**config.mk**
```make
export PLATFORM = ihp-sg13g2
export DESIGN_NAME = logic_unit_arbiter
export DESIGN_NICKNAME = d
export VERILOG_FILES = /design/src/rtl/lu_pkg.sv /design/src/rtl/lu_core.sv /design/src/rtl/logic_unit_arbiter.sv
export SDC_FILE = /design/constraint.sdc
export NUM_CORES = 1
export LEC_CHECK = 0
export BUFFER_PORTS_ARGS = -buffer_cell sg13g2_buf_2
export CAP_MARGIN = 20
export CORE_MARGIN = 24
export CORE_UTILIZATION = 55
export CTS_BUF_LIST = sg13g2_buf_2 sg13g2_buf_4 sg13g2_buf_8
export CTS_CLUSTER_SIZE = 8
export DETAILED_ROUTE_END_ITERATION = 10
export GPL_TIMING_DRIVEN = 0
export PLACE_DENSITY = 0.84
export SKIP_LAST_GASP = 1
export SYNTH_ARGS = -nofsm -noshare
export SYNTH_HDL_FRONTEND = slang
export SYNTH_SLANG_ARGS = --single-unit
```
**constraint.sdc**
```tcl
create_clock -name CLK -period 1.4 [get_ports CLK]
set_input_delay 0.28 -clock CLK [delete_from_list [all_inputs] [get_ports CLK]]
set_output_delay 0.28 -clock CLK [all_outputs]
set_load 0.03 [all_outputs]
```
**src/rtl/lu_pkg.sv**
```systemverilog
// Shared types for the logic-unit arbiter: opcode and FSM state encodings.
// Optional feature macro used by the top: LU_GRANT_COUNT_EN.
package lu_pkg;

  typedef enum logic [1:0] {
    LU_XOR = 2'b00,
    LU_AND = 2'b01,
    LU_OR  = 2'b10,
    LU_NOT = 2'b11
  } lu_op_e;

  typedef enum logic [1:0] {
    IDLE = 2'b00,
    EXEC = 2'b01,
    RESP = 2'b10
  } lu_state_e;

endpackage

```
**src/rtl/lu_core.sv**
```systemverilog
// Purely combinational bitwise logic unit; the single resource shared by all requesters.
module lu_core
  import lu_pkg::*;
#(
  parameter int WIDTH = 8
) (
  input  logic [1:0]       op,
  input  logic [WIDTH-1:0] x,
  input  logic [WIDTH-1:0] y,
  output logic [WIDTH-1:0] out
);

  always_comb begin
    out = '0;
    case (lu_op_e'(op))
      LU_XOR:  out = x ^ y;
      LU_AND:  out = x & y;
      LU_OR:   out = x | y;
      LU_NOT:  out = ~x;
      default: out = '0;
    endcase
  end

endmodule

```
**src/rtl/logic_unit_arbiter.sv**
```systemverilog
// Round-robin arbiter sharing one lu_core between NUM_REQ valid/ready requesters.
// Define LU_GRANT_COUNT_EN to add per-requester saturating grant counters (GRANT_CNT).
module logic_unit_arbiter
  import lu_pkg::*;
#(
  parameter int NUM_REQ = 4,
  parameter int WIDTH   = 8,
  parameter int ID_W    = $clog2(NUM_REQ)
) (
  input  logic                       CLK,
  input  logic                       RST,
  input  logic [NUM_REQ-1:0]         REQ_VALID,
  output logic [NUM_REQ-1:0]         REQ_READY,
  input  logic [2*NUM_REQ-1:0]       REQ_OP,
  input  logic [WIDTH*NUM_REQ-1:0]   REQ_X,
  input  logic [WIDTH*NUM_REQ-1:0]   REQ_Y,
  output logic                       RSP_VALID,
  input  logic                       RSP_READY,
  output logic [ID_W-1:0]            RSP_ID,
  output logic [WIDTH-1:0]           RSP_OUT
`ifdef LU_GRANT_COUNT_EN
  ,
  output logic [16*NUM_REQ-1:0]      GRANT_CNT
`endif
);

  lu_state_e        state, state_nxt;
  logic [ID_W-1:0]  last;
  logic [ID_W-1:0]  winner;
  logic [ID_W-1:0]  scan_idx;
  logic             found;
  logic             accept;

  logic [1:0]       op_p0;
  logic [WIDTH-1:0] x_p0;
  logic [WIDTH-1:0] y_p0;
  logic [ID_W-1:0]  id_p0;
  logic [WIDTH-1:0] core_out;

  // Scan upward from last+1 with wrap; first valid index wins.
  always_comb begin
    found    = 1'b0;
    winner   = '0;
    scan_idx = '0;
    for (int k = 1; k <= NUM_REQ; k++) begin
      scan_idx = ID_W'((int'(last) + k) % NUM_REQ);
      if (!found && REQ_VALID[scan_idx]) begin
        found  = 1'b1;
        winner = scan_idx;
      end
    end
  end

  assign accept = (state == IDLE) && found && !RST;

  always_comb begin
    state_nxt = state;
    REQ_READY = '0;
    case (state)
      IDLE: begin
        if (accept) begin
          REQ_READY[winner] = 1'b1;
          state_nxt         = EXEC;
        end
      end
      EXEC:    state_nxt = RESP;
      RESP:    if (RSP_READY) state_nxt = IDLE;
      default: state_nxt = IDLE;
    endcase
  end

  always_ff @(posedge CLK or posedge RST) begin
    if (RST) begin
      state <= IDLE;
      last  <= ID_W'(NUM_REQ - 1);
    end else begin
      state <= state_nxt;
      if (accept) last <= winner;
    end
  end

  // Stage p0: capture the winner's operands on accept.
  always_ff @(posedge CLK) begin
    if (accept) begin
      op_p0 <= REQ_OP[2*int'(winner) +: 2];
      x_p0  <= REQ_X[WIDTH*int'(winner) +: WIDTH];
      y_p0  <= REQ_Y[WIDTH*int'(winner) +: WIDTH];
      id_p0 <= winner;
    end
  end

  lu_core #(.WIDTH(WIDTH)) u_core (
    .op  (op_p0),
    .x   (x_p0),
    .y   (y_p0),
    .out (core_out)
  );

  // Response stage: register core result in EXEC, hold until handshake.
  always_ff @(posedge CLK or posedge RST) begin
    if (RST) begin
      RSP_VALID <= 1'b0;
      RSP_OUT   <= '0;
      RSP_ID    <= '0;
    end else if (state == EXEC) begin
      RSP_VALID <= 1'b1;
      RSP_OUT   <= core_out;
      RSP_ID    <= id_p0;
    end else if (state == RESP && RSP_READY) begin
      RSP_VALID <= 1'b0;
    end
  end

`ifdef LU_GRANT_COUNT_EN
  logic [NUM_REQ-1:0][15:0] gnt_cnt;

  always_ff @(posedge CLK or posedge RST) begin
    if (RST) begin
      gnt_cnt <= '0;
    end else if (accept && gnt_cnt[winner] != 16'hFFFF) begin
      gnt_cnt[winner] <= gnt_cnt[winner] + 16'd1;
    end
  end

  assign GRANT_CNT = gnt_cnt;
`endif

endmodule

```
==> results.md, run 1 <==
| Result | This run | Unit |
|:---|:---|:---|
| Final Util | 80.13 | % |
| Cell types occupying the most area after synthesis | sg13g2_dfrbpq_1, sg13g2_a221oi_1, sg13g2_a21o_1 | - |
| Detailed placement HPWL | 12200 | um |
| Multiplexer share of the synthesized area | 3.285 | % |
| Share of cells above drive strength 1 | 29.31 | % |
| Nature of the critical path endpoint | output pin | - |
| Vert. Die Dim | 143.1 | um |
| # Taps | 0 | - |
| Global route total overflow | 0 | - |
| Number of clock sinks | 35 | - |
| Starting Density | 57.66 | % |
| Data arrival, critical path | 1.42 | ns |
| Synth Instances | 354 | - |
| Slew at the pin closest to its max-slew limit | 0.2919 | ns |
| Final Setup Violations | 18 | - |
| Worst Setup Path Type | flop to output pin | - |
| Share of the yosys chip area belonging to registers | 34.49 | % |
| H-tree depth reported by CTS | 3 | - |
| Area fraction of the dominant cell type after synthesis | 34.49 | % |
| Iteration count of the initial detailed-routing pass | 5 | - |
| Worst clock skew on the final layout | 0.008828 | ns |
| Worst hold slack | 0.2125 | ns |
| Violated checks | setup timing | - |
| Netlist area before placement | 4971 | um2 |
| Relative slew margins | 88.36 | % |
| Final cycle utilization of the critical path | 121.1 | % |
| Pin count of the biggest net entering global routing | 9 | - |
| Gp weighted congestion | 0.5543 | - |
| Via count of the first global-routing pass | 3456 | - |
| Count of hold-fix buffers inserted at cts | 0 | - |
| Post-Route WL | 16250 | um |
| Count of antenna diodes in the layout | 0 | - |
| Detailed router's first-iteration violation count | 431 | - |
| Largest driver fanout on the critical path | 8 | - |
| Cell area after layout | 6909 | um2 |
| Maximum buffer depth of the clock tree | 2 | - |
| Count of endpoints failing hold in the final timing report | 0 | - |
| Status | finished, violations left | - |
| Pins over their fanout limit | 0 | - |
| Clk Tree Root Cell | sg13g2_buf_4 | - |
| Total of max-cap violations | 0 | - |
| P_leak | 163.6 | nW |
| Synth top cells by count | sg13g2_a221oi_1, sg13g2_dfrbpq_1, sg13g2_a21oi_1 | - |
| Total vias in the final route | 3609 | - |
| Most used flip-flop cell after synthesis | sg13g2_dfrbpq_1 | - |
| Via density per instance | 6.696 | - |
| Maximum resistive drop on vdd | 5.953 | mV |
| Layout Area Growth over Synthesis | 38.98 | % |
| Worst hold path class | input pin to flop | - |
| Number of distinct library cell variants in the gate-level netlist after synthesis | 26 | - |
| Syn Area/Cell | 14.04 | um2 |
| Global-route usage over all layers | 10.77 | % |
| DIE WIDTH | 143.1 | um |
| XOR/XNOR Fraction of Synth Area | 1.460 | % |
| Number of rows in the core area | 24 | - |
| Num CTS Buffers | 9 | - |
| Fmax | 0.5896 | GHz |
| Core Area | 8622 | um2 |
| Top-count cell post-synth | sg13g2_a221oi_1 | - |
| Global-route wire length before repair | 24130 | um |
| Initial antenna violation count | 0 | - |
| CTS tree | built | - |
| Ports placed on the boundary | 94 | - |
| Total cell area at the placement stage | 6196 | um2 |
| Complex-gate fraction of the synthesized area | 32.51 | % |
| Unrepaired setup endpoints after global routing | yes | - |
| Power density over the cells | 814.5 | nW/um2 |
| Cell taking the most area after synthesis | sg13g2_dfrbpq_1 | - |
| PnR worst setup slack | -0.2961 | ns |
| Clock period minus worst slack | 1.696 | ns |
| Number of I/O port buffers | 91 | - |
| Synthesis-stage register bit count | 35 | - |
| GRT Metal2 Usage | 28.30 | % |
| Largest family of logic cells by synthesized area | compound AO/OA/AOI/OAI gates | - |
| Required time of the critical path | 1.12 | ns |
| GR Metal4 Demand/Resource | 1.565 | % |
| Die area | 20470 | um2 |
| Simple-gate portion of the synthesized area | 19.27 | % |
| Detail Route Antenna Nets | 0 | - |
| Number of pins exceeding their max-slew limit in the final report | 0 | - |
| Clock latency on the worst-skew pair | 0.22 | ns |
| Number of inserted filler cells in the final layout | 353 | - |
| Average wire per standard cell | 30.14 | um |
| Remaining routing DRC violations | 0 | - |
| Layout net count | 615 | - |
| Clock-pin slew of the registers on the worst-case setup and hold paths | 0.05 | ns |
| Global Route Metal3 Usage | 14.90 | % |
| GRT busiest layer | Metal2 | - |
| Total number of yosys warnings | 1 | - |
| CP Launch Type | flop | - |
layout make-up:
type                    count  area (um2)  area share, %
clock buffers               9       130.6          1.891
tie cells                  20       145.2          2.101
clock inverters             5       27.22         0.3939
plain buffers              30       301.2          4.359
inverters                  25       136.1          1.970
flip-flops and latches     35        1718          24.87
repair buffers            155        1606          23.24
multi-input cells         260        2845          41.18
worst paths after layout:
kind	startpoint	to	slack (ns)	cells past startpoint
max	last[1]	REQ_READY[2]	-0.30	8
min reg2reg	RSP_OUT[3]	RSP_OUT[3]	0.28	2
min in group asynchronous	RST	RSP_OUT[3]	0.51	3
max reg2reg	last[1]	op_p0[1]	-0.11	13
min	RSP_READY	state[1]	0.21	2
max in group asynchronous	RST	RSP_ID[0]	0.56	4
through the flow:
stage          setup TNS, ns  setup WS, ns  cells  total power, mW
2_1_floorplan              0       0.06424    373            3.801
3_3_place_gp         -0.3717       -0.1791    464            4.365
3_5_place_dp          -7.124       -0.5933    499            4.604
6_report              -1.321       -0.2961    539            5.628
4_1_cts              -0.5542       -0.2809    542            5.488
5_1_grt               -2.359       -0.3637    539            5.950
critical path: stages (launching register included):
cell and delay [ns]:
sg13g2_dfrbpq_2 0.22, sg13g2_nand2b_2 0.13, sg13g2_a21o_2 0.15, sg13g2_buf_8 0.09
sg13g2_buf_2 0.09, sg13g2_buf_8 0.09, sg13g2_nand3_1 0.16, sg13g2_nor3_2 0.15
sg13g2_buf_8 0.11
logic make-up (layout without fill, tap and decap cells):
logic type | Yosys count | after routing
other | 1 | 20
AND/OR/NAND/NOR | 105 | 105
multiplexers | 9 | 9
flip-flops | 35 | 35
buffers and inverters | 58 | 224
AO/OA/AOI/OAI | 141 | 141
XOR/XNOR | 5 | 5
layout by cell type (no fill, tap or decap), types with 5 or more instances in the layout:
cell type,count
sg13g2_a21oi_1,32
sg13g2_o21ai_1,25
sg13g2_nand2b_1,24
sg13g2_buf_8,16
sg13g2_xor2_1,5
sg13g2_buf_1,49
sg13g2_dfrbpq_1,33
sg13g2_and2_1,23
sg13g2_buf_4,18
sg13g2_tiehi,20
sg13g2_inv_1,30
sg13g2_a22oi_1,19
sg13g2_a221oi_1,39
sg13g2_buf_2,110
sg13g2_nor2_1,9
sg13g2_nand4_1,18
sg13g2_mux2_1,9
sg13g2_a21o_1,23
sg13g2_nand2_1,14
sg13g2_nand3_1,6
sequential cells by signal (all words and copies together) (netlist names):
register / cells
RSP_OUT: 8
last: 2
id_p0: 2
state: 2
x_p0: 8
RSP_ID: 2
op_p0: 2
RSP_VALID: 1
y_p0: 8
layer usage:
metal / up-vias / routed length, um
Metal5: - / 88
Metal4: 12 / 2097
Metal3: 292 / 6386
Metal2: 1611 / 7675
Metal1: 1694 / -
timing repair:
action                     in CTS  in global routing
hold endpoints to repair        0                  0
gates cloned                    0                  0
gates resized for setup        61                 20
pin swaps                      15                 25
setup endpoints to repair      26                 25
setup buffers                  39                 12
power by group:
part	internal [mW]	total [mW]	switching (mW)
combinational	1.35	2.88	1.53
sequential	2.02	2.27	0.249
clock	0.246	0.482	0.236
Power figures use the tool's default switching activity.
==> run 2: changes to the inputs <==
Settings changed: REMOVE_ABC_BUFFERS set to 1.
==> run 2 against run 1 <==
Effect of this change:
- the run still ends with setup timing unresolved
- clock-buffer cell count stayed put
- clock skew is 0.0047 ns lower
- wire length is 5.9% lower
- sequential share of layout area is 0.22 points higher
- power is 2.3% lower
==> results.md, run 2 (same netlist as run 1, synthesis figures left out) <==
| Result | This run | Unit |
|:---|:---|:---|
| Worst hold path class | input pin to flop | - |
| Count of hold-fix buffers inserted at cts | 0 | - |
| Number of rows in the core area | 24 | - |
| Clock latency on the worst-skew pair | 0.22 | ns |
| Initial antenna violation count | 0 | - |
| Fmax | 0.6389 | GHz |
| Number of pins exceeding their max-slew limit in the final report | 0 | - |
| Detailed router's first-iteration violation count | 433 | - |
| Cell occurring most often along the worst timing path | sg13g2_buf_8 | - |
| Count of antenna diodes in the layout | 0 | - |
| Register share of total power | 40.6 | % |
| Slowest stage delay, CP | 0.21 | ns |
| Final Setup Violations | 13 | - |
| Switching part of the total | 35.37 | % |
| Status | finished, violations left | - |
| Average wire per standard cell | 29.19 | um |
| Layout net count | 600 | - |
| Delay-heaviest family, CP | simple AND/OR/NAND/NOR gates | - |
| Registers with the most flip-flops | RSP_OUT x8, x_p0 x8, y_p0 x8 | - |
| Num CTS Buffers | 9 | - |
| Maximum resistive drop on vdd | 7.650 | mV |
| Via density per instance | 6.706 | - |
| Share of cells above drive strength 1 | 29.58 | % |
| Number of clock sinks | 35 | - |
| Final Util | 79.44 | % |
| Global route total overflow | 0 | - |
| Metal3 layer wire length in the routed design | 6334 | um |
| Most used cells in the layout excluding fill and tap cells | sg13g2_buf_2, sg13g2_a221oi_1, sg13g2_buf_1, sg13g2_dfrbpq_1, sg13g2_a21oi_1 | - |
| Global-route usage over all layers | 9.870 | % |
| Metal4 routed wirelength | 1116 | um |
| PnR worst setup slack | -0.1652 | ns |
| Power density over the cells | 803.0 | nW/um2 |
| Clock period minus worst slack | 1.565 | ns |
| Total vias in the final route | 3514 | - |
| H-tree depth reported by CTS | 3 | - |
| Data arrival, critical path | 1.29 | ns |
| Final cycle utilization of the critical path | 111.8 | % |
| Required time of the critical path | 1.12 | ns |
| # Taps | 0 | - |
| Clk Tree Root Cell | sg13g2_buf_4 | - |
| Total of max-cap violations | 0 | - |
| CP Launch Type | flop | - |
| Global-route wire length before repair | 22400 | um |
| Die area | 20470 | um2 |
| Metal2 wire length | 7786 | um |
| Count of endpoints failing hold in the final timing report | 0 | - |
| Pins over their fanout limit | 0 | - |
| Clock group share of total power | 8.8 | % |
| Pin count of the biggest net entering global routing | 9 | - |
| Core Area | 8622 | um2 |
| Violated checks | setup timing | - |
| Setup_tns | -0.8423 | ns |
| DIE WIDTH | 143.1 | um |
| Worst hold slack | 0.2127 | ns |
| Post-Route WL | 15290 | um |
| Clock-pin slew of the registers on the worst-case setup and hold paths | 0.04 | ns |
| Worst clock skew on the final layout | 0.004102 | ns |
| Cells along the critical path | buf_8, nand2b_2, buf_8, a21o_2, buf_8, nand3_1, nor3_2, buf_8 | - |
| P_leak | 169.9 | nW |
| Via count of the first global-routing pass | 3316 | - |
| Gp weighted congestion | 0.5320 | - |
| Switching power total | 1.946 | mW |
| Detail Route Antenna Nets | 0 | - |
| Maximum buffer depth of the clock tree | 2 | - |
| Largest driver fanout on the critical path | 3 | - |
| Starting Density | 57.66 | % |
| Number of I/O port buffers | 93 | - |
| Slew at the pin closest to its max-slew limit | 0.2747 | ns |
| CTS tree | built | - |
| Worst Setup Path Type | flop to output pin | - |
| Layout Area Growth over Synthesis | 37.77 | % |
| Relative contribution of combinational cells to total power | 50.6 | % |
| Total cell area at the placement stage | 6035 | um2 |
| Detailed placement HPWL | 11060 | um |
| Iteration count of the initial detailed-routing pass | 5 | - |
| Leading cell type in the layout, fill and taps excluded | sg13g2_buf_2 | - |
| Nature of the critical path endpoint | output pin | - |
| Relative slew margins | 89.04 | % |
| Internal power consumption | 3.555 | mW |
| CP Buf/Inv Count | 4 | - |
| Ports placed on the boundary | 94 | - |
| Remaining routing DRC violations | 0 | - |
| Vert. Die Dim | 143.1 | um |
| Unrepaired setup endpoints after global routing | yes | - |
| Cell area after layout | 6849 | um2 |
| CP max stage cell | sg13g2_dfrbpq_2 | - |
run 2: changes by cell type in the layout (fill, tap and decap cells not counted), moves of 2 or more:
cell,delta
sg13g2_nor2_2,+2
sg13g2_buf_8,+4
sg13g2_nor2_1,-2
sg13g2_buf_1,-10
sg13g2_buf_2,-8
run 2: path summary, 6_finish.rpt:
check / from / to / slack (ns) / depth (start not counted)
worst max-delay path: last[1] / REQ_READY[2] / -0.17 / 8
worst min-delay path: RSP_READY / state[1] / 0.21 / 2
worst max register to register: last[1] / x_p0[7] / -0.10 / 12
worst min register to register: RSP_OUT[6] / RSP_OUT[6] / 0.29 / 2
max in group asynchronous: RST / RSP_OUT[5] / 0.58 / 4
min in group asynchronous: RST / RSP_OUT[0] / 0.50 / 3
run 2: per-layer routing:
metal,up-vias,share of wire [%],GRT usage (%)
Metal5,-,0.37,0
Metal4,4,7.3,0.02301
Metal3,232,41,14.46
Metal2,1620,51,26.44
Metal1,1658,-,-
run 2: area by class of cell:
type                    count  area (um2)
clock inverters             5       27.22
flip-flops and latches     35        1718
tie cells                  20       145.2
fillers                   352        1773
repair buffers            170        1842
multi-input cells         260        2849
inverters                  25       137.9
clock buffers               9       130.6
run 2: metrics by stage:
step	power (mW)	instances	worst slack, ns
after floorplan	3.656	340	-0.4263
after global placement	4.224	433	-0.8317
after detailed placement	4.453	486	-0.6894
after CTS	5.213	513	-0.1299
after global routing	5.818	524	-0.2425
final	5.500	524	-0.1652
run 2: what timing repair did:
action / 4_1_cts / 5_1_grt
pin swaps: 5 / 26
setup buffers: 19 / 11
resized for setup: 67 / 27
endpoints found under the setup margin: 27 / 22
run 2: power groups by stage:
stage / Sequential [mW] / Clock, mW / Combinational, mW
floorplan: 2.38 / 0 / 1.28
global placement: 2.29 / 0 / 1.93
detailed placement: 2.23 / 0 / 2.22
CTS: 2.23 / 0.495 / 2.49
global route: 2.27 / 0.542 / 3.00
finish: 2.23 / 0.483 / 2.78
==> run 3: changes to the inputs <==
Settings changed: CORE_UTILIZATION 55 to 30, PLACE_DENSITY 0.84 to unset.
==> run 3 against run 2 <==
Effect of this change:
- the run still ends with setup timing unresolved
- sequential power is essentially flat
- die area grew 53%
- via count shrank 7.9%
- utilization shrank 38 points
- critical path depth shrank 1
- sequential cell count is the same
- largest cell class unchanged
==> results.md, run 3 (same netlist as run 1, synthesis figures left out) <==
| Result | This run | Unit |
|:---|:---|:---|
| Leading cell type in the layout, fill and taps excluded | sg13g2_buf_2 | - |
| Pins over their fanout limit | 0 | - |
| Average wire per standard cell | 29.73 | um |
| Worst hold path class | input pin to flop | - |
| Final Util | 41.49 | % |
| Power density over the cells | 801.3 | nW/um2 |
| Clock latency on the worst-skew pair | 0.23 | ns |
| Final Setup Violations | 8 | - |
| Layout net count | 594 | - |
| Worst clock skew on the final layout | 0.003609 | ns |
| Starting Density | 30.98 | % |
| Nature of the critical path endpoint | output pin | - |
| P_leak | 618.2 | nW |
| Final cycle utilization of the critical path | 107.5 | % |
| Maximum resistive drop on vdd | 8.660 | mV |
| Largest driver fanout on the critical path | 7 | - |
| Global-route wire length before repair | 23260 | um |
| Via count of the first global-routing pass | 3377 | - |
| Remaining routing DRC violations | 0 | - |
| Maximum buffer depth of the clock tree | 2 | - |
| Worst hold path startpoint | RSP_READY | - |
| Hold Crit Depth | 2 | - |
| Worst setup startpoint | last[1] | - |
| Detailed router's first-iteration violation count | 179 | - |
| Iteration count of the initial detailed-routing pass | 4 | - |
| Clock-pin slew of the registers on the worst-case setup and hold paths | 0.04 | ns |
| Initial antenna violation count | 0 | - |
| Slew at the pin closest to its max-slew limit | 0.2466 | ns |
| H-tree depth reported by CTS | 3 | - |
| Unrepaired setup endpoints after global routing | yes | - |
| Cells after DPL | 486 | - |
| Gp weighted congestion | 0.5338 | - |
| Clk Tree Root Cell | sg13g2_buf_4 | - |
| Num CTS Buffers | 9 | - |
| Status | finished, violations left | - |
| Relative contribution of combinational cells to total power | 49.0 | % |
| Startpoint of the lowest-slack register-to-register path | last[1] | - |
| Required time of the critical path | 1.12 | ns |
| Internal power consumption | 3.421 | mW |
| Count of hold-fix buffers inserted at cts | 0 | - |
| Pin count of the biggest net entering global routing | 9 | - |
| Core Area | 16050 | um2 |
| Clock period minus worst slack | 1.505 | ns |
| Detail Route Antenna Nets | 0 | - |
| Count of endpoints failing hold in the final timing report | 0 | - |
| Clock group share of total power | 9.2 | % |
| R2R cell count | 10 | - |
| PnR worst setup slack | -0.1046 | ns |
| Global route total overflow | 0 | - |
| Violated checks | setup timing | - |
| Number of rows in the core area | 33 | - |
| Count of antenna diodes in the layout | 0 | - |
| Register share of total power | 41.8 | % |
| Vert. Die Dim | 176.7 | um |
| CP Launch Type | flop | - |
| Fmax | 0.6646 | GHz |
| Global-route usage over all layers | 6.689 | % |
| Crit Reg-Reg Endpoint | x_p0[6] | - |
| Ports placed on the boundary | 94 | - |
| Share of cells above drive strength 1 | 28.38 | % |
| Layout Area Growth over Synthesis | 33.91 | % |
| Registers with the most flip-flops | RSP_OUT x8, x_p0 x8, y_p0 x8 | - |
| Number of clock sinks | 35 | - |
| Worst Setup Path Type | flop to output pin | - |
| Total of max-cap violations | 0 | - |
| Total vias in the final route | 3236 | - |
| CTS tree | built | - |
| Switching part of the total | 35.87 | % |
| # Taps | 0 | - |
| Worst setup slack for register-to-register paths | -0.02 | ns |
| Via density per instance | 6.247 | - |
| Die area | 31230 | um2 |
| Number of pins exceeding their max-slew limit in the final report | 0 | - |
| Relative slew margins | 90.16 | % |
| DIE WIDTH | 176.7 | um |
| Endpoint of the worst hold-timing path | state[1] | - |
| Number of I/O port buffers | 93 | - |
| Detailed placement HPWL | 12350 | um |
| Switching power total | 1.913 | mW |
| Most used cells in the layout excluding fill and tap cells | sg13g2_buf_2, sg13g2_a221oi_1, sg13g2_buf_1, sg13g2_dfrbpq_1, sg13g2_a21oi_1 | - |
| Post-Route WL | 15400 | um |
| Post-layout instance count excluding filler cells | 518 | - |
| Data arrival, critical path | 1.22 | ns |
## run 3: cell count changes in the layout (fill, tap and decap cells not counted), sizes merged
cell	change
buf	-6
## run 3: worst max path at each step
stage	slack (ns)	cells past startpoint	to
2_1_floorplan	-0.43	3	REQ_READY[2]
4_1_cts	-0.1	7	REQ_READY[2]
5_1_grt	-0.16	7	REQ_READY[2]
3_5_place_dp	-0.55	11	REQ_READY[3]
3_3_place_gp	-0.86	6	REQ_READY[2]
6_report	-0.10	7	REQ_READY[2]
## run 3: worst max-delay path, stage by stage, from the launching register on
cell	delay, ns
sg13g2_dfrbpq_2	0.20
sg13g2_buf_8	0.08
sg13g2_nand2b_2	0.12
sg13g2_buf_8	0.09
sg13g2_a21o_2	0.12
sg13g2_nand3_1	0.14
sg13g2_nor3_2	0.15
sg13g2_buf_8	0.11
## run 3: per-stage QoR
stage	instance area, um2	power (mW)	hold slack [ns]	setup TNS (ns)	setup slack [ns]
after floorplan	4806	3.656	0.2623	-1.961	-0.4263
after global placement	5650	4.289	0.2721	-18.33	-0.8590
after detailed placement	6035	4.530	0.2773	-10.24	-0.5476
after CTS	6565	5.271	0.2120	-0.2909	-0.09925
after global routing	6657	5.710	0.2146	-1.304	-0.1641
final	6657	5.335	0.2154	-0.2672	-0.1046
## run 3: cell type report
cell class	count	area (um2)
Clock buffer	9	130.6
Clock inverter	5	27.22
Fill cell	1044	9390
Inverter	25	136.1
Multi-Input combinational cell	260	2850
Sequential cell	35	1716
Tie cell	20	145.2
Timing Repair Buffer	164	1651
## run 3: power groups by stage
stage                     clock network (mW)  registers (mW)  logic (mW)
after floorplan                            0            2.38        1.28
after global placement                     0            2.30        1.99
after detailed placement                   0            2.24        2.29
after CTS                              0.494            2.23        2.54
after global routing                   0.541            2.27        2.90
final                                  0.491            2.23        2.62
## run 3: repair_timing
action | CTS | global route
pin swaps | 8 | 11
setup buffers | 22 | 4
resized for setup | 55 | 15
endpoints found under the setup margin | 26 | 24
gates cloned | 0 | 0
## run 3: metal layers
layer / global-route usage [%] / routed length (um) / up-vias
Metal5: 0 / 0 / -
Metal4: 0.3625 / 715 / 0
Metal3: 10.49 / 6905 / 93
Metal2: 16.63 / 7779 / 1493
Metal1: - / - / 1650
